This design was run with modified .lib files in place of the original ASAP7 PDK's. Gate delays, capacitances and power were changed (see the excerpt below), so these are not the results of the original ASAP7. The PDK's .lef, .gds and wire RC files are unchanged.

## src/rtl/stopwatch_ctrl.sv

```systemverilog
// Stopwatch controller: synchronises the 100 Hz tick and two debounced buttons,
// runs the run/lap/pause FSM and keeps a saturating BCD mm:ss.cc count plus a lap capture.
//
// state  | meaning
// -------+---------------------------------------------------------------
// IDLE   | count cleared, waiting for start
// RUN    | counting, display shows live count
// LAP    | counting, display frozen on lap_reg
// PAUSE  | count held; if overflow is set only lap/clear leaves
module stopwatch_ctrl #(
    parameter int MAX_MIN     = 59,
    parameter int SYNC_STAGES = 2
) (
    input  logic       clk_50MHz,
    input  logic       rst_n,
    input  logic       tick_100Hz,
    input  logic       btn_ss,
    input  logic       btn_lc,
    output logic [3:0] disp_min_t,
    output logic [3:0] disp_min_u,
    output logic [3:0] disp_sec_t,
    output logic [3:0] disp_sec_u,
    output logic [3:0] disp_cs_t,
    output logic [3:0] disp_cs_u,
    output logic       running,
    output logic       frozen,
    output logic       overflow
);

    localparam logic [1:0] S_IDLE  = 2'd0;
    localparam logic [1:0] S_RUN   = 2'd1;
    localparam logic [1:0] S_LAP   = 2'd2;
    localparam logic [1:0] S_PAUSE = 2'd3;

    localparam logic [3:0] MAX_T = 4'(MAX_MIN / 10);
    localparam logic [3:0] MAX_U = 4'(MAX_MIN % 10);
    localparam logic [23:0] COUNT_MAX = {MAX_T, MAX_U, 4'd5, 4'd9, 4'd9, 4'd9};

    logic [SYNC_STAGES-1:0] sync_tick, sync_ss, sync_lc;
    logic [2:0]             prev;
    logic                   tick_p, ss_p, lc_p;

    logic [1:0]  state;
    logic [23:0] count, count_inc, lap_reg, disp;
    logic        count_en, at_max;

    always_ff @(posedge clk_50MHz or negedge rst_n) begin
        if (!rst_n) begin
            sync_tick <= '0;
            sync_ss   <= '0;
            sync_lc   <= '0;
            prev      <= '0;
        end else begin
            sync_tick <= {sync_tick[SYNC_STAGES-2:0], tick_100Hz};
            sync_ss   <= {sync_ss[SYNC_STAGES-2:0], btn_ss};
            sync_lc   <= {sync_lc[SYNC_STAGES-2:0], btn_lc};
            prev      <= {sync_tick[SYNC_STAGES-1], sync_ss[SYNC_STAGES-1], sync_lc[SYNC_STAGES-1]};
        end
    end

    assign tick_p = sync_tick[SYNC_STAGES-1] & ~prev[2];
    assign ss_p   = sync_ss[SYNC_STAGES-1]   & ~prev[1];
    assign lc_p   = sync_lc[SYNC_STAGES-1]   & ~prev[0];

    assign count_en = tick_p && (state == S_RUN || state == S_LAP);
    assign at_max   = (count == COUNT_MAX);

    // BCD ripple: each digit wraps only when all lower digits wrap
    always_comb begin
        count_inc = count;
        if (count[3:0] != 4'd9) begin
            count_inc[3:0] = count[3:0] + 4'd1;
        end else begin
            count_inc[3:0] = 4'd0;
            if (count[7:4] != 4'd9) begin
                count_inc[7:4] = count[7:4] + 4'd1;
            end else begin
                count_inc[7:4] = 4'd0;
                if (count[11:8] != 4'd9) begin
                    count_inc[11:8] = count[11:8] + 4'd1;
                end else begin
                    count_inc[11:8] = 4'd0;
                    if (count[15:12] != 4'd5) begin
                        count_inc[15:12] = count[15:12] + 4'd1;
                    end else begin
                        count_inc[15:12] = 4'd0;
                        if (count[19:16] != 4'd9) begin
                            count_inc[19:16] = count[19:16] + 4'd1;
                        end else begin
                            count_inc[19:16] = 4'd0;
                            count_inc[23:20] = count[23:20] + 4'd1;
                        end
                    end
                end
            end
        end
    end

    always_ff @(posedge clk_50MHz or negedge rst_n) begin
        if (!rst_n) begin
            state    <= S_IDLE;
            count    <= '0;
            lap_reg  <= '0;
            overflow <= 1'b0;
        end else if (count_en && at_max) begin
            // saturation overrides any button action in the same cycle
            overflow <= 1'b1;
            state    <= S_PAUSE;
        end else begin
            if (count_en) count <= count_inc;
            case (state)
                S_IDLE: begin
                    if (ss_p) state <= S_RUN;
                end
                S_RUN: begin
                    if (ss_p) begin
                        state <= S_PAUSE;
                    end else if (lc_p) begin
                        state   <= S_LAP;
                        lap_reg <= count;
                    end
                end
                S_LAP: begin
                    if (ss_p)      state <= S_PAUSE;
                    else if (lc_p) state <= S_RUN;
                end
                default: begin
                    if (ss_p && !overflow) begin
                        state <= S_RUN;
                    end else if (lc_p) begin
                        state    <= S_IDLE;
                        count    <= '0;
                        lap_reg  <= '0;
                        overflow <= 1'b0;
                    end
                end
            endcase
        end
    end

    assign running = (state == S_RUN) || (state == S_LAP);
    assign frozen  = (state == S_LAP);
    assign disp    = frozen ? lap_reg : count;

    assign disp_min_t = disp[23:20];
    assign disp_min_u = disp[19:16];
    assign disp_sec_t = disp[15:12];
    assign disp_sec_u = disp[11:8];
    assign disp_cs_t  = disp[7:4];
    assign disp_cs_u  = disp[3:0];

endmodule

```

## config.mk

```make
export PLATFORM = asap7
export DESIGN_NAME = stopwatch_ctrl
export DESIGN_NICKNAME = d
export VERILOG_FILES = /design/src/rtl/stopwatch_ctrl.sv
export SDC_FILE = /design/constraint.sdc
export NUM_CORES = 1
export LEC_CHECK = 0
export ABC_AREA = 1
export BUFFER_PORTS_ARGS = -buffer_cell BUFx2_ASAP7_75t_R
export CORE_UTILIZATION = 62
export CORNER = TC
export CTS_BUF_LIST = BUFx8_ASAP7_75t_R
export DETAILED_ROUTE_END_ITERATION = 10
export PLACE_DENSITY_LB_ADDON = 0.1
export SYNTH_ARGS = -nofsm -noshare
export SYNTH_HDL_FRONTEND = slang
export SYNTH_SLANG_ARGS = --single-unit
export TC_NLDM_LIB_FILES = /design/modified/asap7sc7p5t_AO_RVT_TT_nldm_211120.lib /design/modified/asap7sc7p5t_INVBUF_RVT_TT_nldm_220122.lib /design/modified/asap7sc7p5t_OA_RVT_TT_nldm_211120.lib /design/modified/asap7sc7p5t_SIMPLE_RVT_TT_nldm_211120.lib /design/modified/asap7sc7p5t_SEQ_RVT_TT_nldm_220123.lib
```

## constraint.sdc

```tcl
# times in ps, capacitances in fF
create_clock -name clk_50MHz -period 220 [get_ports clk_50MHz]
set_input_delay 11 -clock clk_50MHz [delete_from_list [all_inputs] [get_ports clk_50MHz]]
set_output_delay 11 -clock clk_50MHz [all_outputs]
set_load 10 [all_outputs]
```

## asap7_excerpts/config.mk

```make
# Excerpt of asap7/config.mk
# The design's config.mk overrides what is set with ?=.
export DONT_USE_CELLS          = *x1p*_ASAP7* *xp*_ASAP7*
export DONT_USE_CELLS          += SDF* ICG*
export MIN_ROUTING_LAYER       ?= M2
export MIN_CLK_ROUTING_LAYER   ?= M4
export MAX_ROUTING_LAYER       ?= M7
```

## asap7_excerpts/tech.lef

```lef
# Excerpt of asap7/lef/asap7_tech_1x_201209.lef
LAYER M1
  TYPE ROUTING ;
  DIRECTION VERTICAL ;
  PITCH 0.036 ;
  WIDTH 0.018 ;
END M1
LAYER M2
  TYPE ROUTING ;
  DIRECTION HORIZONTAL ;
  WIDTH 0.018 ;
  PITCH 0.045 0.036 ;
END M2
LAYER M3
  TYPE ROUTING ;
  DIRECTION VERTICAL ;
  PITCH 0.036 ;
  WIDTH 0.018 ;
END M3
LAYER M4
  TYPE ROUTING ;
  DIRECTION HORIZONTAL ;
  PITCH 0.048 ;
  WIDTH 0.024 ;
END M4
LAYER M5
  TYPE ROUTING ;
  DIRECTION VERTICAL ;
  PITCH 0.048 ;
  WIDTH 0.024 ;
END M5
LAYER M6
  TYPE ROUTING ;
  DIRECTION HORIZONTAL ;
  PITCH 0.064 ;
  WIDTH 0.032 ;
END M6
LAYER M7
  TYPE ROUTING ;
  DIRECTION VERTICAL ;
  PITCH 0.064 ;
  WIDTH 0.032 ;
  TYPE ROUTING ;
  DIRECTION VERTICAL ;
END M7
# Excerpt of asap7/lef/asap7sc7p5t_28_R_1x_220121a.lef
SITE asap7sc7p5t
  CLASS CORE ;
  SIZE 0.054 BY 0.270 ;
END asap7sc7p5t
```

## asap7_excerpts/setRC.tcl

```tcl
# Excerpt of asap7/setRC.tcl
# Resistance in kohm and capacitance in fF, per um of wire. Final timing uses extracted values instead.
set_layer_rc -layer M2 -resistance 4.62311E-02 -capacitance 1.84542E-01
set_layer_rc -layer M3 -resistance 3.63251E-02 -capacitance 1.53955E-01
set_layer_rc -layer M4 -resistance 2.03083E-02 -capacitance 1.89434E-01
set_layer_rc -layer M5 -resistance 1.93005E-02 -capacitance 1.71593E-01
set_layer_rc -layer M6 -resistance 1.18619E-02 -capacitance 1.76146E-01
set_layer_rc -layer M7 -resistance 1.25311E-02 -capacitance 1.47030E-01
set_wire_rc -signal -resistance 3.23151E-02 -capacitance 1.73323E-01
set_wire_rc -clock -resistance 5.13971E-02 -capacitance 1.44549E-01
```

## asap7_excerpts/modified/cells.lib

```liberty
/* modified .lib: these are not the original PDK's values */
/* An excerpt, not the whole library; the values are the modified ones that the flow read. It holds,
   for a selection of cell families, the type with the most total area after synthesis (run 1). It
   also covers part of the worst setup path after synthesis (run 1). Some of that path's arcs have
   their delay table, with only the index points near the path's slews and loads. The other tables
   are samples, cut to their first index points. Units and nominal conditions, the same in each
   file, are given once. Other cells, attributes and tables are omitted. */
/* /design/modified/asap7sc7p5t_AO_RVT_TT_nldm_211120.lib (modified) */
library (asap7sc7p5t_AO_RVT_TT_nldm_211120) {
  delay_model : table_lookup;
  capacitive_load_unit (1,ff);
  leakage_power_unit : "1pW";
  time_unit : "1ps";
  voltage_unit : "1V";
  nom_voltage : 0.7;
  lu_table_template (delay_template_7x7_x1) {
    variable_1 : input_net_transition;
    variable_2 : total_output_net_capacitance;
  }
  cell (AO21x1_ASAP7_75t_R) {
    area : 0.08748;
    leakage_power () {
      value : 67.9465;
    }
    pin (Y) {
      direction : output;
      function : "(A1 * A2) + (B)";
      max_capacitance : 46.08;
      timing () {
        related_pin : "A1";
        timing_sense : positive_unate;
        timing_type : combinational;
        cell_rise (delay_template_7x7_x1) {
          index_1 ("5, 10, 20");
          index_2 ("0.72, 1.44, 2.88");
          values ( \
            "13.4628, 16.1052, 20.9067", \
            "14.3574, 16.9985, 21.7956", \
            "16.0006, 18.6445, 23.4514" \
          );
        }
      }
    }
    pin (A1) {
      direction : input;
      capacitance : 0.628308;
      rise_capacitance : 0.628308;
      fall_capacitance : 0.618651;
    }
    pin (A2) {
      direction : input;
      capacitance : 0.644123;
      rise_capacitance : 0.644123;
      fall_capacitance : 0.643659;
    }
    pin (B) {
      direction : input;
      capacitance : 0.644933;
      rise_capacitance : 0.637896;
      fall_capacitance : 0.644933;
    }
  }
}
/* /design/modified/asap7sc7p5t_INVBUF_RVT_TT_nldm_220122.lib (modified) */
library (asap7sc7p5t_INVBUF_RVT_TT_nldm_211120) {
  lu_table_template (delay_template_7x7_x1) {
    variable_1 : input_net_transition;
    variable_2 : total_output_net_capacitance;
  }
  cell (BUFx2_ASAP7_75t_R) {
    area : 0.0729;
    leakage_power () {
      value : 99.591;
    }
    pin (Y) {
      direction : output;
      function : "A";
      max_capacitance : 92.16;
    }
    pin (A) {
      direction : input;
      capacitance : 0.512908;
      rise_capacitance : 0.512908;
      fall_capacitance : 0.512861;
    }
  }
  cell (BUFx6f_ASAP7_75t_R) {
    area : 0.1458;
    pin (Y) {
      direction : output;
      function : "A";
      max_capacitance : 184.32;
      timing () {
        related_pin : "A";
        timing_sense : positive_unate;
        timing_type : combinational;
        cell_rise (delay_template_7x7_x1) {
          index_1 ("5, 10, 20");
          index_2 ("5.76, 11.52");
          values ( \
            "14.3727, 17.9448", \
            "15.8226, 19.3998", \
            "18.591, 22.1534" \
          );
        }
      }
    }
    pin (A) {
      direction : input;
      capacitance : 1.15476;
      rise_capacitance : 1.15362;
      fall_capacitance : 1.15476;
    }
  }
  cell (INVx1_ASAP7_75t_R) {
    area : 0.04374;
    leakage_power () {
      value : 29.1605;
    }
    pin (Y) {
      direction : output;
      function : "!A";
      max_capacitance : 46.08;
      timing () {
        related_pin : "A";
        timing_sense : negative_unate;
        timing_type : combinational;
        cell_rise (delay_template_7x7_x1) {
          index_1 ("10, 20, 40");
          index_2 ("0.72, 1.44, 2.88");
          values ( \
            "7.74243, 10.3382, 15.4085", \
            "10.3179, 13.5891, 18.8365", \
            "13.964, 18.4218, 25.1301" \
          );
        }
      }
    }
    pin (A) {
      direction : input;
      capacitance : 0.588932;
      rise_capacitance : 0.588932;
      fall_capacitance : 0.588665;
    }
  }
}
/* /design/modified/asap7sc7p5t_OA_RVT_TT_nldm_211120.lib (modified) */
library (asap7sc7p5t_OA_RVT_TT_nldm_211120) {
  lu_table_template (delay_template_7x7_x1) {
    variable_1 : input_net_transition;
    variable_2 : total_output_net_capacitance;
  }
  cell (OAI21x1_ASAP7_75t_R) {
    area : 0.11664;
    leakage_power () {
      value : 60.2366;
    }
    pin (Y) {
      direction : output;
      function : "(!A1 * !A2) + (!B)";
      max_capacitance : 46.08;
      timing () {
        related_pin : "A1";
        timing_sense : negative_unate;
        timing_type : combinational;
        cell_rise (delay_template_7x7_x1) {
          index_1 ("5, 10");
          index_2 ("0.72, 1.44");
          values ( \
            "11.1581, 14.2359", \
            "12.7965, 15.9052" \
          );
        }
      }
    }
    pin (A1) {
      direction : input;
      capacitance : 0.878796;
      rise_capacitance : 0.878796;
      fall_capacitance : 0.86667;
    }
    pin (A2) {
      direction : input;
      capacitance : 0.752473;
      rise_capacitance : 0.752473;
      fall_capacitance : 0.752413;
    }
    pin (B) {
      direction : input;
      capacitance : 0.988045;
      rise_capacitance : 0.986355;
      fall_capacitance : 0.988045;
    }
  }
}
/* /design/modified/asap7sc7p5t_SIMPLE_RVT_TT_nldm_211120.lib (modified) */
library (asap7sc7p5t_SIMPLE_RVT_TT_nldm_211120) {
  lu_table_template (delay_template_7x7_x1) {
    variable_1 : input_net_transition;
    variable_2 : total_output_net_capacitance;
  }
  power_lut_template (power_template_7x7_x1) {
    variable_1 : input_transition_time;
    variable_2 : total_output_net_capacitance;
  }
  cell (AND2x2_ASAP7_75t_R) {
    area : 0.08748;
    leakage_power () {
      value : 73.3951;
    }
    pin (Y) {
      direction : output;
      function : "(A * B)";
      max_capacitance : 92.16;
      timing () {
        related_pin : "A";
        timing_sense : positive_unate;
        timing_type : combinational;
        cell_rise (delay_template_7x7_x1) {
          index_1 ("5, 10, 20");
          index_2 ("1.44, 2.88, 5.76");
          values ( \
            "11.9692, 14.1763, 18.0109", \
            "12.7153, 14.9157, 18.7651", \
            "14.1372, 16.3339, 20.1735" \
          );
        }
      }
    }
    pin (A) {
      direction : input;
      capacitance : 0.517159;
      rise_capacitance : 0.517159;
      fall_capacitance : 0.50301;
    }
    pin (B) {
      direction : input;
      capacitance : 0.563165;
      rise_capacitance : 0.562847;
      fall_capacitance : 0.563165;
    }
  }
  cell (NAND2x1_ASAP7_75t_R) {
    area : 0.08748;
    leakage_power () {
      value : 35.5818;
    }
    pin (Y) {
      direction : output;
      function : "(!A) + (!B)";
      max_capacitance : 46.08;
      timing () {
        related_pin : "B";
        timing_sense : negative_unate;
        timing_type : combinational;
        cell_fall (delay_template_7x7_x1) {
          index_1 ("5, 10, 20, 40");
          index_2 ("0.72, 1.44, 2.88, 5.76, 11.52");
          values ( \
            "3.78293, 5.02267, 7.4363, 12.218, 21.7567", \
            "4.72336, 5.95921, 8.36041, 13.1657, 22.6789", \
            "5.92516, 7.6031, 10.2925, 15.0716, 24.5795", \
            "7.48415, 9.80154, 13.4369, 18.9977, 28.6143" \
          );
        }
      }
      internal_power () {
        related_pin : "B";
        rise_power (power_template_7x7_x1) {
          index_1 ("5, 10");
          index_2 ("0.72, 1.44, 2.88");
          values ( \
            "0.126032, 0.131045, 0.135106", \
            "0.121074, 0.125002, 0.129545" \
          );
        }
      }
    }
    pin (A) {
      direction : input;
      capacitance : 0.752539;
      rise_capacitance : 0.752539;
      fall_capacitance : 0.725018;
    }
    pin (B) {
      direction : input;
      capacitance : 0.752652;
      rise_capacitance : 0.751521;
      fall_capacitance : 0.752652;
    }
  }
  cell (NAND2x2_ASAP7_75t_R) {
    area : 0.1458;
    pin (Y) {
      direction : output;
      function : "(!A) + (!B)";
      max_capacitance : 92.16;
      timing () {
        related_pin : "A";
        timing_sense : negative_unate;
        timing_type : combinational;
        cell_rise (delay_template_7x7_x1) {
          index_1 ("10, 20, 40");
          index_2 ("11.52, 23.04");
          values ( \
            "18.7767, 32.0608", \
            "20.9075, 34.2158", \
            "25.3569, 38.4906" \
          );
        }
      }
    }
    pin (A) {
      direction : input;
      capacitance : 1.46076;
      rise_capacitance : 1.46076;
      fall_capacitance : 1.40413;
    }
    pin (B) {
      direction : input;
      capacitance : 1.55004;
      rise_capacitance : 1.54899;
      fall_capacitance : 1.55004;
    }
  }
  cell (NOR2x1_ASAP7_75t_R) {
    area : 0.08748;
    leakage_power () {
      value : 32.0045;
    }
    pin (Y) {
      direction : output;
      function : "(!A * !B)";
      max_capacitance : 46.08;
      internal_power () {
        related_pin : "B";
        rise_power (power_template_7x7_x1) {
          index_1 ("5, 10, 20");
          index_2 ("0.72, 1.44, 2.88");
          values ( \
            "0.157376, 0.16046, 0.162676", \
            "0.152386, 0.157132, 0.158449", \
            "0.148961, 0.151489, 0.154299" \
          );
        }
      }
    }
    pin (A) {
      direction : input;
      capacitance : 0.951292;
      rise_capacitance : 0.915556;
      fall_capacitance : 0.951292;
    }
    pin (B) {
      direction : input;
      capacitance : 0.966321;
      rise_capacitance : 0.966321;
      fall_capacitance : 0.963974;
    }
  }
  cell (NOR2x2_ASAP7_75t_R) {
    area : 0.1458;
    pin (Y) {
      direction : output;
      function : "(!A * !B)";
      max_capacitance : 92.16;
      timing () {
        related_pin : "A";
        timing_sense : negative_unate;
        timing_type : combinational;
        cell_rise (delay_template_7x7_x1) {
          index_1 ("5, 10, 20, 40");
          index_2 ("2.88, 5.76, 11.52, 23.04");
          values ( \
            "8.00495, 11.7016, 19.0304, 33.6493", \
            "8.99678, 12.7119, 20.0466, 34.6704", \
            "10.7632, 14.5064, 21.87, 36.5091", \
            "13.2491, 17.6771, 25.3315, 39.9814" \
          );
        }
      }
    }
    pin (A) {
      direction : input;
      capacitance : 1.83425;
      rise_capacitance : 1.76951;
      fall_capacitance : 1.83425;
    }
    pin (B) {
      direction : input;
      capacitance : 1.94829;
      rise_capacitance : 1.94829;
      fall_capacitance : 1.94134;
    }
  }
  cell (OR3x1_ASAP7_75t_R) {
    area : 0.08748;
    leakage_power () {
      value : 46.4297;
    }
    pin (Y) {
      direction : output;
      function : "(A) + (B) + (C)";
      max_capacitance : 46.08;
      timing () {
        related_pin : "A";
        timing_sense : positive_unate;
        timing_type : combinational;
        cell_rise (delay_template_7x7_x1) {
          index_1 ("5, 10, 20");
          index_2 ("0.72, 1.44, 2.88");
          values ( \
            "11.309, 13.9102, 18.8536", \
            "12.7333, 15.3297, 20.2808", \
            "15.1771, 17.7797, 22.7363" \
          );
        }
      }
    }
    pin (A) {
      direction : input;
      capacitance : 0.63883;
      rise_capacitance : 0.63883;
      fall_capacitance : 0.636565;
    }
    pin (B) {
      direction : input;
      capacitance : 0.597307;
      rise_capacitance : 0.585082;
      fall_capacitance : 0.597307;
    }
    pin (C) {
      direction : input;
      capacitance : 0.597616;
      rise_capacitance : 0.584251;
      fall_capacitance : 0.597616;
    }
  }
  cell (TIEHIx1_ASAP7_75t_R) {
    area : 0.04374;
    leakage_power () {
      value : 0.68393;
    }
    pin (H) {
      direction : output;
      function : "1";
    }
  }
  cell (XOR2x2_ASAP7_75t_R) {
    area : 0.16038;
    leakage_power () {
      value : 90.9321;
    }
    pin (Y) {
      direction : output;
      function : "(A * !B) + (!A * B)";
      max_capacitance : 92.16;
      timing () {
        related_pin : "A";
        timing_sense : positive_unate;
        timing_type : combinational;
        when : "!B";
        cell_rise (delay_template_7x7_x1) {
          index_1 ("5, 10");
          index_2 ("1.44, 2.88");
          values ( \
            "18.3659, 21.4806", \
            "19.3276, 22.4403" \
          );
        }
      }
    }
    pin (A) {
      direction : input;
      capacitance : 0.690628;
      rise_capacitance : 0.62936;
      fall_capacitance : 0.690628;
    }
    pin (B) {
      direction : input;
      capacitance : 0.729023;
      rise_capacitance : 0.729023;
      fall_capacitance : 0.723253;
    }
  }
}
/* /design/modified/asap7sc7p5t_SEQ_RVT_TT_nldm_220123.lib (modified) */
library (asap7sc7p5t_SEQ_RVT_TT_nldm_220123) {
  lu_table_template (delay_template_7x7) {
    variable_1 : input_net_transition;
    variable_2 : total_output_net_capacitance;
  }
  power_lut_template (passive_power_template_7x1) {
    variable_1 : input_transition_time;
  }
  cell (DFFASRHQNx1_ASAP7_75t_R) {
    area : 0.37908;
    leakage_power () {
      value : 106.765;
    }
    pin (QN) {
      direction : output;
      function : "IQN";
      max_capacitance : 46.08;
      timing () {
        related_pin : "CLK";
        timing_sense : non_unate;
        timing_type : rising_edge;
        cell_fall (delay_template_7x7) {
          index_1 ("5, 10, 20");
          index_2 ("0.72, 1.44, 2.88");
          values ( \
            "44.4689, 49.413, 57.1337", \
            "45.9236, 50.8792, 58.6036", \
            "48.7774, 53.7344, 61.4603" \
          );
        }
      }
    }
    pin (CLK) {
      direction : input;
      capacitance : 0.444383;
      rise_capacitance : 0.444383;
      fall_capacitance : 0.442652;
      internal_power () {
        when : "(!D * !RESETN * !SETN * !QN)";
        rise_power (passive_power_template_7x1) {
          index_1 ("5, 10, 20");
          values ( \
            "0.162879, 0.161106, 0.158129" \
          );
        }
      }
    }
    pin (D) {
      direction : input;
      capacitance : 0.539212;
      rise_capacitance : 0.539212;
      fall_capacitance : 0.536405;
    }
    pin (RESETN) {
      direction : input;
      capacitance : 0.710198;
      rise_capacitance : 0.710198;
      fall_capacitance : 0.707831;
    }
    pin (SETN) {
      direction : input;
      capacitance : 1.03627;
      rise_capacitance : 1.03415;
      fall_capacitance : 1.03627;
    }
    ff (IQN,IQNN) {
      clear : "!SETN";
      clocked_on : "CLK";
      next_state : "!D";
      preset : "!RESETN";
    }
  }
}
```

(results with the modified .lib)
# [After elaboration in Yosys (flattened, before gate mapping)]
# Cells that the tools add are included.
[word_totals] wordCells=83 reg_bits=60 output_inout_bits=27 input_bits=5
[classes] mux=33 add_sub_neg=6 eq_ne=15 n_bitwise=8 reduce_logical=13
[ops] operator="2-to-1 mux 24 bit" count=9
[ops] operator="one-hot mux 24 bit (2 select lines)" count=1
[ops] operator="adder 4 x 1 -> 4 bit, second input constant" count=6
[ops] operator="equality test 24 x 23 -> 1 bit, second input constant" count=1
[ops] operator="2-to-1 mux 4 bit" count=6
[ops] operator="2-to-1 mux 20 bit" count=1
[ops] operator="2-to-1 mux 16 bit" count=1
[ops] operator="2-to-1 mux 2 bit" count=8
[ops] operator="inequality test 4 bit, second input constant" count=4
[ops] operator="2-to-1 mux 12 bit" count=1
[ops] operator="2-to-1 mux 8 bit" count=1
[ops] operator="inequality test 4 x 3 -> 1 bit, second input constant" count=2
[ops] operator="inequality test 2 bit, second input constant" count=3
[ops] operator="one-hot mux 2 bit (3 select lines)" count=1
[ops] operator="nonzero test 6 bit" count=1
[ops] operator="inverter 1 bit" count=5
[ops] operator="AND reduction 5 bit" count=1
[ops] operator="2-to-1 mux 1 bit" count=4
[ops] operator="inequality test 4 x 1 -> 1 bit, second input constant" count=1
[ops] operator="AND reduction 4 bit" count=1
[ops] operator="bitwise AND 1 bit" count=3
[ops] operator="logical AND 1 bit" count=3
[ops] operator="inequality test 3 bit, second input constant" count=1
[ops] operator="AND reduction 3 bit" count=1
[ops] operator="9 further kinds" count=9

# [Logic depth before layout (Yosys ltp)]
# Gate-level depths: netlist (run 1).
[logic_depth] ltp_word=10 ltp_mapped=10 depth_no_buf=10

# [Least setup slack after synthesis (run 1)]
# No wires, ideal clock.
[synth_timing] path_type="reg2reg" start="reg state[1]" end="reg lap_reg[0]" path_buffers=1 required_ps=204.3 setup_ps=15.7 stages_incl_launch_ff=11 t_arrival_ps=191.0 slack_ps=13.3 period_less_slack_ps=206.7 cell_sequence="DFFASRHQNx1 INVx1 NAND2x1 NAND2x2 NAND3x2 NOR2x2 NAND3x2 NAND2x2 BUFx6f NAND2x1 NAND2x1"
[synth_between] elab_chain_cells=6 word_cells_on_any_way=13 cone_classes="eq/ne: 4; mux: 1; bitwise: 2; reduce/logical: 6"
[synth_rtl] element="start, declared" line_no="43" rtl="logic [1:0] state;"
[synth_rtl] element="start signal, assigned" line_no="101" rtl="state <= S_IDLE;"
[synth_rtl] element="start signal, assigned" line_no="108" rtl="state <= S_PAUSE;"
[synth_rtl] element="start signal, assigned" line_no="113" rtl="if (ss_p) state <= S_RUN;"
[synth_rtl] element="equality test 2 x 1 -> 1 bit / equality test 2 bit (equally long branches)"
[synth_rtl] element="logical OR 1 bit *"
[synth_rtl] element="named net running" line_no="25" rtl="output logic running,"
[synth_rtl] element="logical AND 1 bit *" line_no="65" rtl="assign count_en = tick_p && (state == S_RUN || state == S_LAP);"
[synth_rtl] element="logical AND 1 bit *" line_no="105" rtl="end else if (count_en && at_max) begin"
[synth_rtl] element="inverter 1 bit (no line) *"
[synth_rtl] element="AND reduction 5 bit (no line) *"
[synth_rtl] element="end signal, assigned" line_no="120" rtl="lap_reg <= count;"
[synth_rtl] element="end, declared" line_no="44" rtl="logic [23:0] count, count_inc, lap_reg, disp;"
# Mark *: on every way through the listed nets, which the timed path passes. The rest lies on a longest branch.
# A chain may end at the register's enable or synchronous reset.

# [Final worst setup path (run 1)]
[layout_timing] start="reg state[1]" end="out disp_sec_t[3]"
[layout_between] elab_chain_cells=2
[layout_rtl] element="equality test 2 bit" line_no="142" rtl="assign frozen = (state == S_LAP);"
[layout_rtl] element="2-to-1 mux 24 bit" line_no="143" rtl="assign disp = frozen ? lap_reg : count;"
[layout_rtl] element="end, declared" line_no="21" rtl="output logic [3:0] disp_sec_t,"
# No other way between the ends.

# [Cells and area after synthesis (run 1), for the excerpt's cell types]
[synth_cell_usage] cell="DFFASRHQNx1" count=60 area_um2=22.745
[synth_cell_usage] cell="NAND2x1" count=128 area_um2=11.197
[synth_cell_usage] cell="NOR2x1" count=85 area_um2=7.436
[synth_cell_usage] cell="INVx1" count=64 area_um2=2.799
[synth_cell_usage] cell="AO21x1" count=28 area_um2=2.449
[synth_cell_usage] cell="BUFx2" count=11 area_um2=0.802
[synth_cell_usage] cell="NAND2x2" count=4 area_um2=0.583
[synth_cell_usage] cell="OAI21x1" count=5 area_um2=0.583
[synth_cell_usage] cell="AND2x2" count=5 area_um2=0.437
[synth_cell_usage] cell="XOR2x2" count=2 area_um2=0.321
[synth_cell_usage] cell="BUFx6f" count=2 area_um2=0.292
[synth_cell_usage] cell="NOR2x2" count=1 area_um2=0.146
[synth_cell_usage] cell="OR3x1" count=1 area_um2=0.087
[synth_cell_usage] cell="TIEHIx1" count=1 area_um2=0.044
[synth_cell_usage] cell="other types (10)" count=72 area_um2=10.439
[synth_cell_usage] cell="all cells" count=469 area_um2=60.361

# [Worst setup path after synthesis (run 1), arc by arc]
# No wires, ideal clock.
[synth_path_start] path_type="reg2reg" launch_clk_at_ps=0.0
[synth_path_arcs] cell="DFFASRHQNx1" arc="CLK -> QN" edges="rise -> fall" in_slew_ps=0.0 fanout=3 output_load_fF=2.61 arc_delay_ps=54.2
[synth_path_arcs] cell="INVx1" arc="A -> Y" edges="fall -> rise" in_slew_ps=30.8 fanout=3 output_load_fF=2.26 arc_delay_ps=19.6
[synth_path_arcs] cell="NAND2x1" arc="B -> Y" edges="rise -> fall" in_slew_ps=24.0 fanout=5 output_load_fF=3.53 arc_delay_ps=12.0
[synth_path_arcs] cell="NAND2x2" arc="A -> Y" edges="fall -> rise" in_slew_ps=16.2 fanout=4 output_load_fF=14.50 arc_delay_ps=23.5
[synth_path_arcs] cell="NAND3x2" arc="B -> Y" edges="rise -> fall" in_slew_ps=41.0 fanout=5 output_load_fF=5.59 arc_delay_ps=13.1
[synth_path_arcs] cell="NOR2x2" arc="A -> Y" edges="fall -> rise" in_slew_ps=15.8 fanout=9 output_load_fF=9.03 arc_delay_ps=17.9
[synth_path_arcs] cell="NAND3x2" arc="A -> Y" edges="rise -> fall" in_slew_ps=28.3 fanout=4 output_load_fF=4.44 arc_delay_ps=10.4
[synth_path_arcs] cell="NAND2x2" arc="B -> Y" edges="fall -> rise" in_slew_ps=13.6 fanout=6 output_load_fF=5.31 arc_delay_ps=11.4
[synth_path_arcs] cell="BUFx6f" arc="A -> Y" edges="rise -> rise" in_slew_ps=17.9 fanout=10 output_load_fF=7.52 arc_delay_ps=19.1
[synth_path_arcs] cell="NAND2x1" arc="B -> Y" edges="rise -> fall" in_slew_ps=12.9 fanout=1 output_load_fF=0.75 arc_delay_ps=5.1
[synth_path_arcs] cell="NAND2x1" arc="B -> Y" edges="fall -> rise" in_slew_ps=5.7 fanout=1 output_load_fF=0.54 arc_delay_ps=4.6
[synth_path_end] t_arrival_ps=191.0 required_ps=204.3 slack_ps=13.3

(results with the modified .lib)
==> results of run 1 <==
## worst paths after layout
path                            startpoint            end  cells after the start
min in group clk_50MHz          tick_100Hz   sync_tick[0]                      4
worst max register to register    state[0]      count[21]                     11
worst max-delay path              state[1]  disp_sec_t[3]                      5
max in group asynchronous            rst_n        prev[2]                      3
worst min-delay path                 rst_n    lap_reg[11]                      2
worst min register to register  sync_lc[0]     sync_lc[1]                      1
## cells by family (layout without fill, tap and decap cells)
group           count (synthesis)  in the layout
simple gates                  277            277
buf+inv                        84            149
flops                          60             60
compound gates                 44             44
xor+xnor                        3              3
other cells                     1             60
## per-stage QoR
step,setup slack (ps),setup TNS [ps]
floorplan,13.3,0
global placement,22.1,0
detailed placement,18.5,0
CTS,-3.81,-20.1
global route,-2.58,-2.58
finish,0.405,0
## per-layer routing
metal  global-route usage, %  wire, um  vias up
M1                         -         -     1600
M4                      2.41        95       29
M3                      20.0       531      202
M7                         0         0        -
M5                      3.22        27        0
M2                      22.3       387     2254
M6                         0         0        0
## critical path, stage by stage, from the launching register on
cell,delay (ps)
DFFASRHQNx1,54
INVx2,14
NAND2x2,9
BUFx12f,18
OA21x2,37
BUFx6f,19
## layout make-up
class | instances | area, um^2 | share of cell area, %
well taps | 72 | 2.10 | 2.94
clock buffers | 9 | 1.57 | 2.21
repair buffers | 67 | 5.88 | 8.24
multi-input cells | 324 | 33.1 | 46.4
tie cells | 60 | 2.62 | 3.68
clock inverters | 6 | 0.306 | 0.429
flip-flops and latches | 60 | 22.7 | 31.9
inverters | 67 | 2.99 | 4.19
## cells in the final DEF (no fill, tap or decap), types with 9 or more instances in the layout
cell / instances
NAND2x1: 127
DFFASRHQNx1: 60
BUFx2: 25
AOI21x1: 10
NAND3x1: 44
INVx1: 66
BUFx3: 37
BUFx8: 9
NOR2x1: 85
AO21x1: 28
TIEHIx1: 60
## power groups by stage
stage	sequential, mW	combinational, mW	clock [mW]
2_1_floorplan	0.171	0.314	0
3_3_place_gp	0.171	0.372	0
3_5_place_dp	0.171	0.375	0
4_1_cts	0.166	0.390	0.205
5_1_grt	0.168	0.413	0.215
6_report	0.167	0.397	0.202
## what timing repair did
| action | 4_1_cts | 5_1_grt |
|---|---|---|
| pin swaps | 1 | 1 |
| hold endpoints to repair | 30 | 0 |
| setup endpoints to repair | 24 | 22 |
| hold buffers | 11 | 0 |
| setup buffers | 2 | 1 |
| gates resized for setup | 18 | 6 |
==> results_dict.tcl, run 1 <==
set metrics [dict create \
    outcome "finished, violations left" \
    violations "negative hold slack" \
    internal-power_mw 0.321 \
    tightest_slew_ps 110 \
    clk_latency_ps 43 \
    floorplan.initialDensity_pct 63.2 \
    portBuffers 31 \
    synth_xor_xnor_area_share_pct 0.797 \
    worstSetupEndpointType "output port" \
    h-tree-depth 3 \
    post_drt_via_cell_ratio 6.14 \
    gp_congestion 0.565 \
    hold_viol 3 \
    synthCells 469 \
    skew_ps 2.84 \
    drive_gt1_share_pct 16.9 \
    power_mw 0.765 \
    grt_pass1_wl_um 1750 \
    max-cap-violations 0 \
    min_period_ps 220 \
    cts.sinks 60 \
    irDropWorstVdd_mv 4.77 \
    synth_top_area_share_pct 37.7 \
    dp_cells 636 \
    p_seq_share_pct 21.8 \
    reg2reg_slack_ps 14 \
    drc_errors 0 \
    rsz0062_at_grt "yes" \
    cp-start-kind "flip-flop" \
    synth_compound_area_share_pct 7.13 \
    cts_tree "built" \
    p_switching_mw 0.444 \
    cp.arrival_ps 209 \
    core_um2 95.5 \
    holdWs_ps -1.60 \
    clk_transition_reported_paths_ps 11 \
    drtIter0Drc 54 \
    grt_overflow_total 0 \
    placed_cell_area_um2 67.9 \
    setup_viol_count_final 0 \
    slew_violations 0 \
    seq_area_frac_synth_pct 37.7 \
    num_rows 36 \
    pwr-share-clk_pct 26.4 \
    final_area_um2 71.3 \
    synth_area_leaders "DFFASRHQNx1 38%, NAND2x1 19%, NOR2x1 12%, NAND3x1 12%, INVx1 4.6%" \
    antennaDiodeCount 0 \
    cts-root-buf "BUFx8" \
    syn_to_final_growth_pct 18.2 \
    yosys.cell_types.count 24 \
    synthSimpleGateAreaFrac_pct 46.9 \
    async_flop_share_pct 100 \
    crit_type "reg -> out" \
    cts_made_buffers 9 \
    die_area_um2 141 \
    dr.pass1.iters 4 \
    grt_max_degree 31 \
    netlist_area_um2 60.4 \
    leakage_nw 26.7 \
    fillers 509 \
    hold_class "in -> async" \
    drt-total-wl_um 1040 \
    yosysWarnings 1 \
    vias 4085 \
    pwr_density_cell_mw_per_mm2 10700 \
    drt.antenna.violating_nets 0 \
    slew-limit-headroom_pct 65.6 \
    yosysMostFrequentCell "NAND2x1" \
    final_cells 665 \
    synth-seq-cells 60 \
    utilization_pct 74.7 \
    path_max_fanout 30 \
    ioPinCount 32 \
    swShare_pct 58.0 \
    wl_per_cell_um 1.57 \
    post-route-period-util_pct 99.8 \
    die_h_um 11.9 \
    ys.flop_type "DFFASRHQNx1" \
    dpl.hpwl_um 764 \
    syn_area_per_cell_um2 0.129 \
    clockBufferDepth 2 \
    pwr-share-comb_pct 51.8 \
    nets 594 \
    timing.fmax_mhz 4550 \
    required_ps 209 \
    dieWidth_um 11.9 \
    netlist_top_cells_count "128 x NAND2x1, 85 x NOR2x1, 64 x INVx1" \
    grt_pass1_vias 3830 \
    synth_area_leader_cell "DFFASRHQNx1" \
    synth_comb_area_leader "simple AND/OR/NAND/NOR gates" \
    synthAdderAreaFrac_pct 0 \
    grt_usage_pct 9.80 \
]
Power figures use the tool's default switching activity.
==> run 2: changes to the inputs <==
--- a/config.mk
+++ b/config.mk
@@ -5,8 +5,8 @@
 export SDC_FILE = /design/constraint.sdc
 export NUM_CORES = 1
 export LEC_CHECK = 0
-export ABC_AREA = 1
 export BUFFER_PORTS_ARGS = -buffer_cell BUFx2_ASAP7_75t_R
+export CORE_ASPECT_RATIO = 0.6
 export CORE_UTILIZATION = 62
 export CORNER = TC
 export CTS_BUF_LIST = BUFx8_ASAP7_75t_R
(results with the modified .lib)
==> results_dict.tcl, run 2 <==
set metrics [dict create \
    path_max_fanout 3 \
    ioPinCount 32 \
    final_cell_mix "75 x BUFx3, 60 x DFFASRHQNx1, 60 x TIEHIx1" \
    antennaDiodeCount 0 \
    yosys.cell_types.count 34 \
    slew-limit-headroom_pct 75.6 \
    violations "negative setup slack" \
    r2r-end "count[10]" \
    num_rows 25 \
    cts_made_buffers 9 \
    wl_m2_um 445 \
    cp.arrival_ps 273 \
    clk_transition_reported_paths_ps 12 \
    drt-total-wl_um 1660 \
    clk_latency_ps 44 \
    cp-startpoint "state[1]" \
    grt_max_degree 41 \
    utilization_pct 92.1 \
    min_period_ps 243 \
    cp-start-kind "flip-flop" \
    h-tree-depth 3 \
    yosysMostFrequentCell "DFFASRHQNx1" \
    wl_per_cell_um 2.77 \
    grt_pass1_vias 4146 \
    timing.fmax_mhz 4120 \
    power_mw 0.887 \
    cts-root-buf "BUFx8" \
    netlist_area_um2 50.5 \
    syn_to_final_growth_pct 42.8 \
    worstSetupEndpointType "flip-flop" \
    dr.pass1.iters 4 \
    async_flop_share_pct 100 \
    post_drt_via_cell_ratio 8.12 \
    cts_tree "built" \
    synth_area_leader_cell "DFFASRHQNx1" \
    synth_area_leaders "DFFASRHQNx1 45%, OAI21x1 6.9%, OA21x2 6.3%, NAND2x1 5.7%, OR3x1 5.2%" \
    drive_gt1_share_pct 44.9 \
    hold_viol 0 \
    dpl.hpwl_um 833 \
    yosysWarnings 1 \
    synth-seq-cells 60 \
    syn_area_per_cell_um2 0.143 \
    reg2reg_slack_ps -23 \
    seq_area_frac_synth_pct 45.0 \
    portBuffers 31 \
    rr_worst_depth 7 \
    post-place-ws_ps -10.3 \
    required_ps 250 \
    max-cap-violations 0 \
    clockBufferDepth 2 \
    skew_ps 2.70 \
    final_area_um2 72.2 \
    gp_congestion 0.615 \
    leakage_nw 42.6 \
    slew_violations 0 \
    cts.sinks 60 \
    drc_errors 0 \
    hold_class "in -> async" \
    grt_usage_pct 14.8 \
    nets 548 \
    synthCells 354 \
    floorplan.initialDensity_pct 64.5 \
    rsz0062_at_grt "yes" \
    pwr_density_cell_mw_per_mm2 12300 \
    vias 4854 \
    m3WireLength_um 794 \
    tightest_slew_ps 78.2 \
    irDropWorstVdd_mv 4.21 \
    placed_cell_area_um2 62.0 \
    setup_viol_count_final 68 \
    drt.antenna.violating_nets 0 \
    wl_m4_um 351 \
    ys.flop_type "DFFASRHQNx1" \
    grt_pass1_wl_um 2180 \
    post-route-period-util_pct 110 \
    netlist_top_cells_count "60 x DFFASRHQNx1, 34 x INVx1, 33 x NAND2x1" \
    grt_overflow_total 0 \
    die_area_um2 123 \
    dieWidth_um 13.7 \
    setup_ws_ps -22.6 \
    die_h_um 8.99 \
    synth_top_area_share_pct 45.0 \
    layout_commonest_cell "BUFx3" \
    timing.rr.start "state[1]" \
    crit_type "reg -> reg" \
    drtIter0Drc 167 \
    outcome "finished, violations left" \
    core_um2 78.4 \
]
## run 2: cell types whose count changed in the layout (fill, tap and decap cells not counted), moves of 31 or more
cell / previous run / this run
BUFx6f: 3 / 41
BUFx3: 37 / 75
NOR2x1: 85 / 5
INVx1: 66 / 35
NAND2x1: 127 / 12
NAND3x1: 44 / 1
## run 2: worst max path at each step
stage / slack (ps) / depth (start not counted) / end
after floorplan: -37 / 9 / count[9]
after global placement: -5 / 6 / count[15]
after detailed placement: -10 / 6 / count[15]
after CTS: -14 / 7 / count[10]
after global routing: -24 / 7 / disp_sec_t[0]
final: -23 / 7 / count[10]
## run 2: final cells by class
type | count | area, um^2
multi-input combinational | 238 | 26.3
clock inverter | 5 | 0.248
timing repair buffer | 139 | 15.2
fill | 224 | 6.18
sequential | 60 | 22.7
inverter | 35 | 1.68
tap | 50 | 1.46
clock buffer | 11 | 1.92
tie | 60 | 2.62
## run 2: cells by family (layout without fill, tap and decap cells)
logic type / after synthesis / in the layout / synth area share [%]
AOI/OAI and AO/OA: 94 / 94 / 20.3
and+or+nand+nor: 136 / 136 / 25.6
DFF: 60 / 60 / 45.0
buffers and inverters: 55 / 190 / 6.41
xor gates and xnor gates: 8 / 8 / 2.63
other: 1 / 60 / 0.0866
## run 2: what timing repair did
action / in CTS / in global routing
setup buffers: 11 / 8
gates cloned: 6 / 1
hold endpoints to repair: 23 / 0
setup endpoints to repair: 57 / 69
pin swaps: 23 / 15
hold buffers: 12 / 0
gates resized for setup: 114 / 24
## run 2: worst max-delay path, stage by stage (launching register included)
cell and delay, ps:
DFFASRHQNx1 51, BUFx3 19, XNOR2x1 23, OR3x1 35
OR4x1 35, OA211x2 39, XNOR2x1 12, AND2x2 13
## run 2: where the power goes
group	switching, mW	total, mW	internal (mW)
clock network	0.120	0.223	0.103
logic	0.334	0.503	0.168
registers	0.0193	0.161	0.142
## run 2: through the flow
stage                     instances  hold slack (ps)  setup TNS (ps)
after floorplan                 413            -6.99            -726
after global placement          544             15.3           -60.0
after detailed placement        544             15.4            -187
after CTS                       589             7.95            -457
after global routing            598             7.33           -1247
final                           598             5.21           -1087
## run 2: layer usage
layer | GRT usage (%) | vias up | part of all wire [%]
M3 | 28.3 | 684 | 48
M6 | 0 | 0 | 0.060
M4 | 6.53 | 96 | 21
M7 | 0 | - | 0
M5 | 3.19 | 4 | 3.9
M1 | - | 1552 | -
M2 | 34.9 | 2518 | 27
==> run 3: changes to the inputs <==
--- a/config.mk
+++ b/config.mk
@@ -11,6 +11,7 @@
 export CORNER = TC
 export CTS_BUF_LIST = BUFx8_ASAP7_75t_R
 export DETAILED_ROUTE_END_ITERATION = 10
+export GPL_TIMING_DRIVEN = 0
 export PLACE_DENSITY_LB_ADDON = 0.1
 export SYNTH_ARGS = -nofsm -noshare
 export SYNTH_HDL_FRONTEND = slang
(results with the modified .lib)
==> results_dict.tcl, run 3 (same netlist as run 2, synthesis figures left out) <==
set metrics [dict create \
    core_um2 78.4 \
    p_switching_mw 0.433 \
    pwr_density_cell_mw_per_mm2 12400 \
    grt_pass1_vias 3499 \
    drive_gt1_share_pct 36.6 \
    portBuffers 31 \
    post_drt_via_cell_ratio 7.49 \
    ioPinCount 32 \
    outcome "finished, violations left" \
    cp-start-kind "flip-flop" \
    regArea_um2 22.7 \
    die_area_um2 123 \
    hold_viol 0 \
    drt-total-wl_um 1170 \
    leakage_nw 34.0 \
    irDropWorstVdd_mv 4.06 \
    p_seq_share_pct 19.9 \
    h-tree-depth 3 \
    swShare_pct 53.0 \
    reg2reg_slack_ps -20 \
    cp.arrival_ps 266 \
    drc_errors 0 \
    grt_usage_pct 12.1 \
    clk_transition_reported_paths_ps 11 \
    antennaDiodeCount 0 \
    worstSetupEndpointType "flip-flop" \
    post-route-period-util_pct 109 \
    grt_max_degree 61 \
    drt.antenna.violating_nets 0 \
    syn_to_final_growth_pct 30.7 \
    die_h_um 8.99 \
    slew-limit-headroom_pct 28.7 \
    clockBufferDepth 2 \
    max-cap-violations 0 \
    timing.fmax_mhz 4160 \
    pwr-share-comb_pct 53.7 \
    multi_input_area_um2 25.3 \
    internal-power_mw 0.385 \
    rsz0062_at_grt "yes" \
    violations "negative setup slack" \
    dp_cells 494 \
    setup_ws_ps -20.2 \
    wl_m4_um 225 \
    pwr-share-clk_pct 26.4 \
    dpl.hpwl_um 749 \
    hold_class "in -> async" \
    crit_type "reg -> reg" \
    tightest_slew_ps 228 \
    fillers 321 \
    cts-root-buf "BUFx8" \
    cts.sinks 60 \
    clk_latency_ps 43 \
    drtIter0Drc 127 \
    floorplan.initialDensity_pct 64.5 \
    num_rows 25 \
    dieWidth_um 13.7 \
    power_mw 0.818 \
    m3WireLength_um 517 \
    setup_tns_ps -924 \
    grt_overflow_total 0 \
    post-place-ws_ps -44.3 \
    skew_ps 2.21 \
    gp_congestion 0.548 \
    wl_per_cell_um 2.13 \
    required_ps 245 \
    wl_m2_um 398 \
    grt_pass1_wl_um 1810 \
    min_period_ps 240 \
    nets 498 \
    final_cell_mix "60 x DFFASRHQNx1, 60 x TIEHIx1, 36 x BUFx6f" \
    path_max_fanout 7 \
    final_cells 547 \
    dr.pass1.iters 4 \
    slew_violations 0 \
    utilization_pct 84.3 \
    vias 4096 \
    setup_viol_count_final 63 \
    cts_made_buffers 9 \
    cts_tree "built" \
]
[run 3: cell count changes in the layout (fill, tap and decap cells not counted), moves of 3 or more]
cell     before  now
BUFx3        75   27
NAND2x1      12   33
NAND2x2      22    1
INVx2         2   10
INVx1        35   28
BUFx6f       41   36
BUFx2        18   21
[run 3: routing by layer]
metal  vias up  part of all wire, %  track usage, %
M7           -                    0               0
M5           0                  2.2            2.76
M6           0                    0               0
M2        2191                   34            30.8
M4          35                   19            5.00
M1        1447                    -               -
M3         423                   44            21.1
[run 3: path summary, 6_finish.rpt]
| check | end | start | cells past startpoint |
|---|---|---|---|
| max | lap_reg[15] | state[1] | 9 |
| min | lap_reg[17] | rst_n | 1 |
| max reg2reg | lap_reg[15] | state[1] | 9 |
| min reg2reg | sync_ss[1] | sync_ss[0] | 1 |
| max in group asynchronous | state[1] | rst_n | 1 |
| min in group clk_50MHz | sync_ss[0] | btn_ss | 4 |
[run 3: worst max-delay path, cell delays in order, from the launching register on]
cell and delay [ps]:
DFFASRHQNx1 50, BUFx6f 18, XNOR2x1 21, INVx4 10, AND3x4 17, AND4x2 14, AO21x2 32, BUFx6f 22
OR3x1 26, OAI21x1 10
[run 3: area by class of cell]
class | instances | area share [%]
clock buffers | 11 | 2.91
tie cells | 60 | 3.97
inverters | 35 | 2.56
repair buffers | 73 | 12.2
plain buffers | 16 | 3.20
multi-input cells | 238 | 38.2
clock inverters | 4 | 0.309
well taps | 50 | 2.21
flip-flops and latches | 60 | 34.4
[run 3: per-stage QoR]
| stage | hold slack [ps] | cell area, um^2 |
|---|---|---|
| after CTS | 10.4 | 65.6 |
| final | 10.2 | 66.1 |
| after detailed placement | 15.3 | 57.3 |
| after global placement | 15.3 | 57.3 |
| after floorplan | -6.99 | 53.5 |
| after global routing | 10.6 | 66.1 |
[run 3: power by group through the flow]
| stage | registers, mW | logic [mW] | clock network [mW] |
|---|---|---|---|
| 2_1_floorplan | 0.161 | 0.303 | 0 |
| 3_3_place_gp | 0.164 | 0.358 | 0 |
| 3_5_place_dp | 0.165 | 0.361 | 0 |
| 4_1_cts | 0.162 | 0.429 | 0.216 |
| 5_1_grt | 0.164 | 0.453 | 0.227 |
| 6_report | 0.163 | 0.440 | 0.216 |
[run 3: repair_timing]
item,CTS,global route
setup endpoints to repair,68,68
pin swaps,25,8
hold buffers,9,0
gates resized for setup,108,10
hold endpoints to repair,3,0
setup buffers,26,2
cloned,3,2
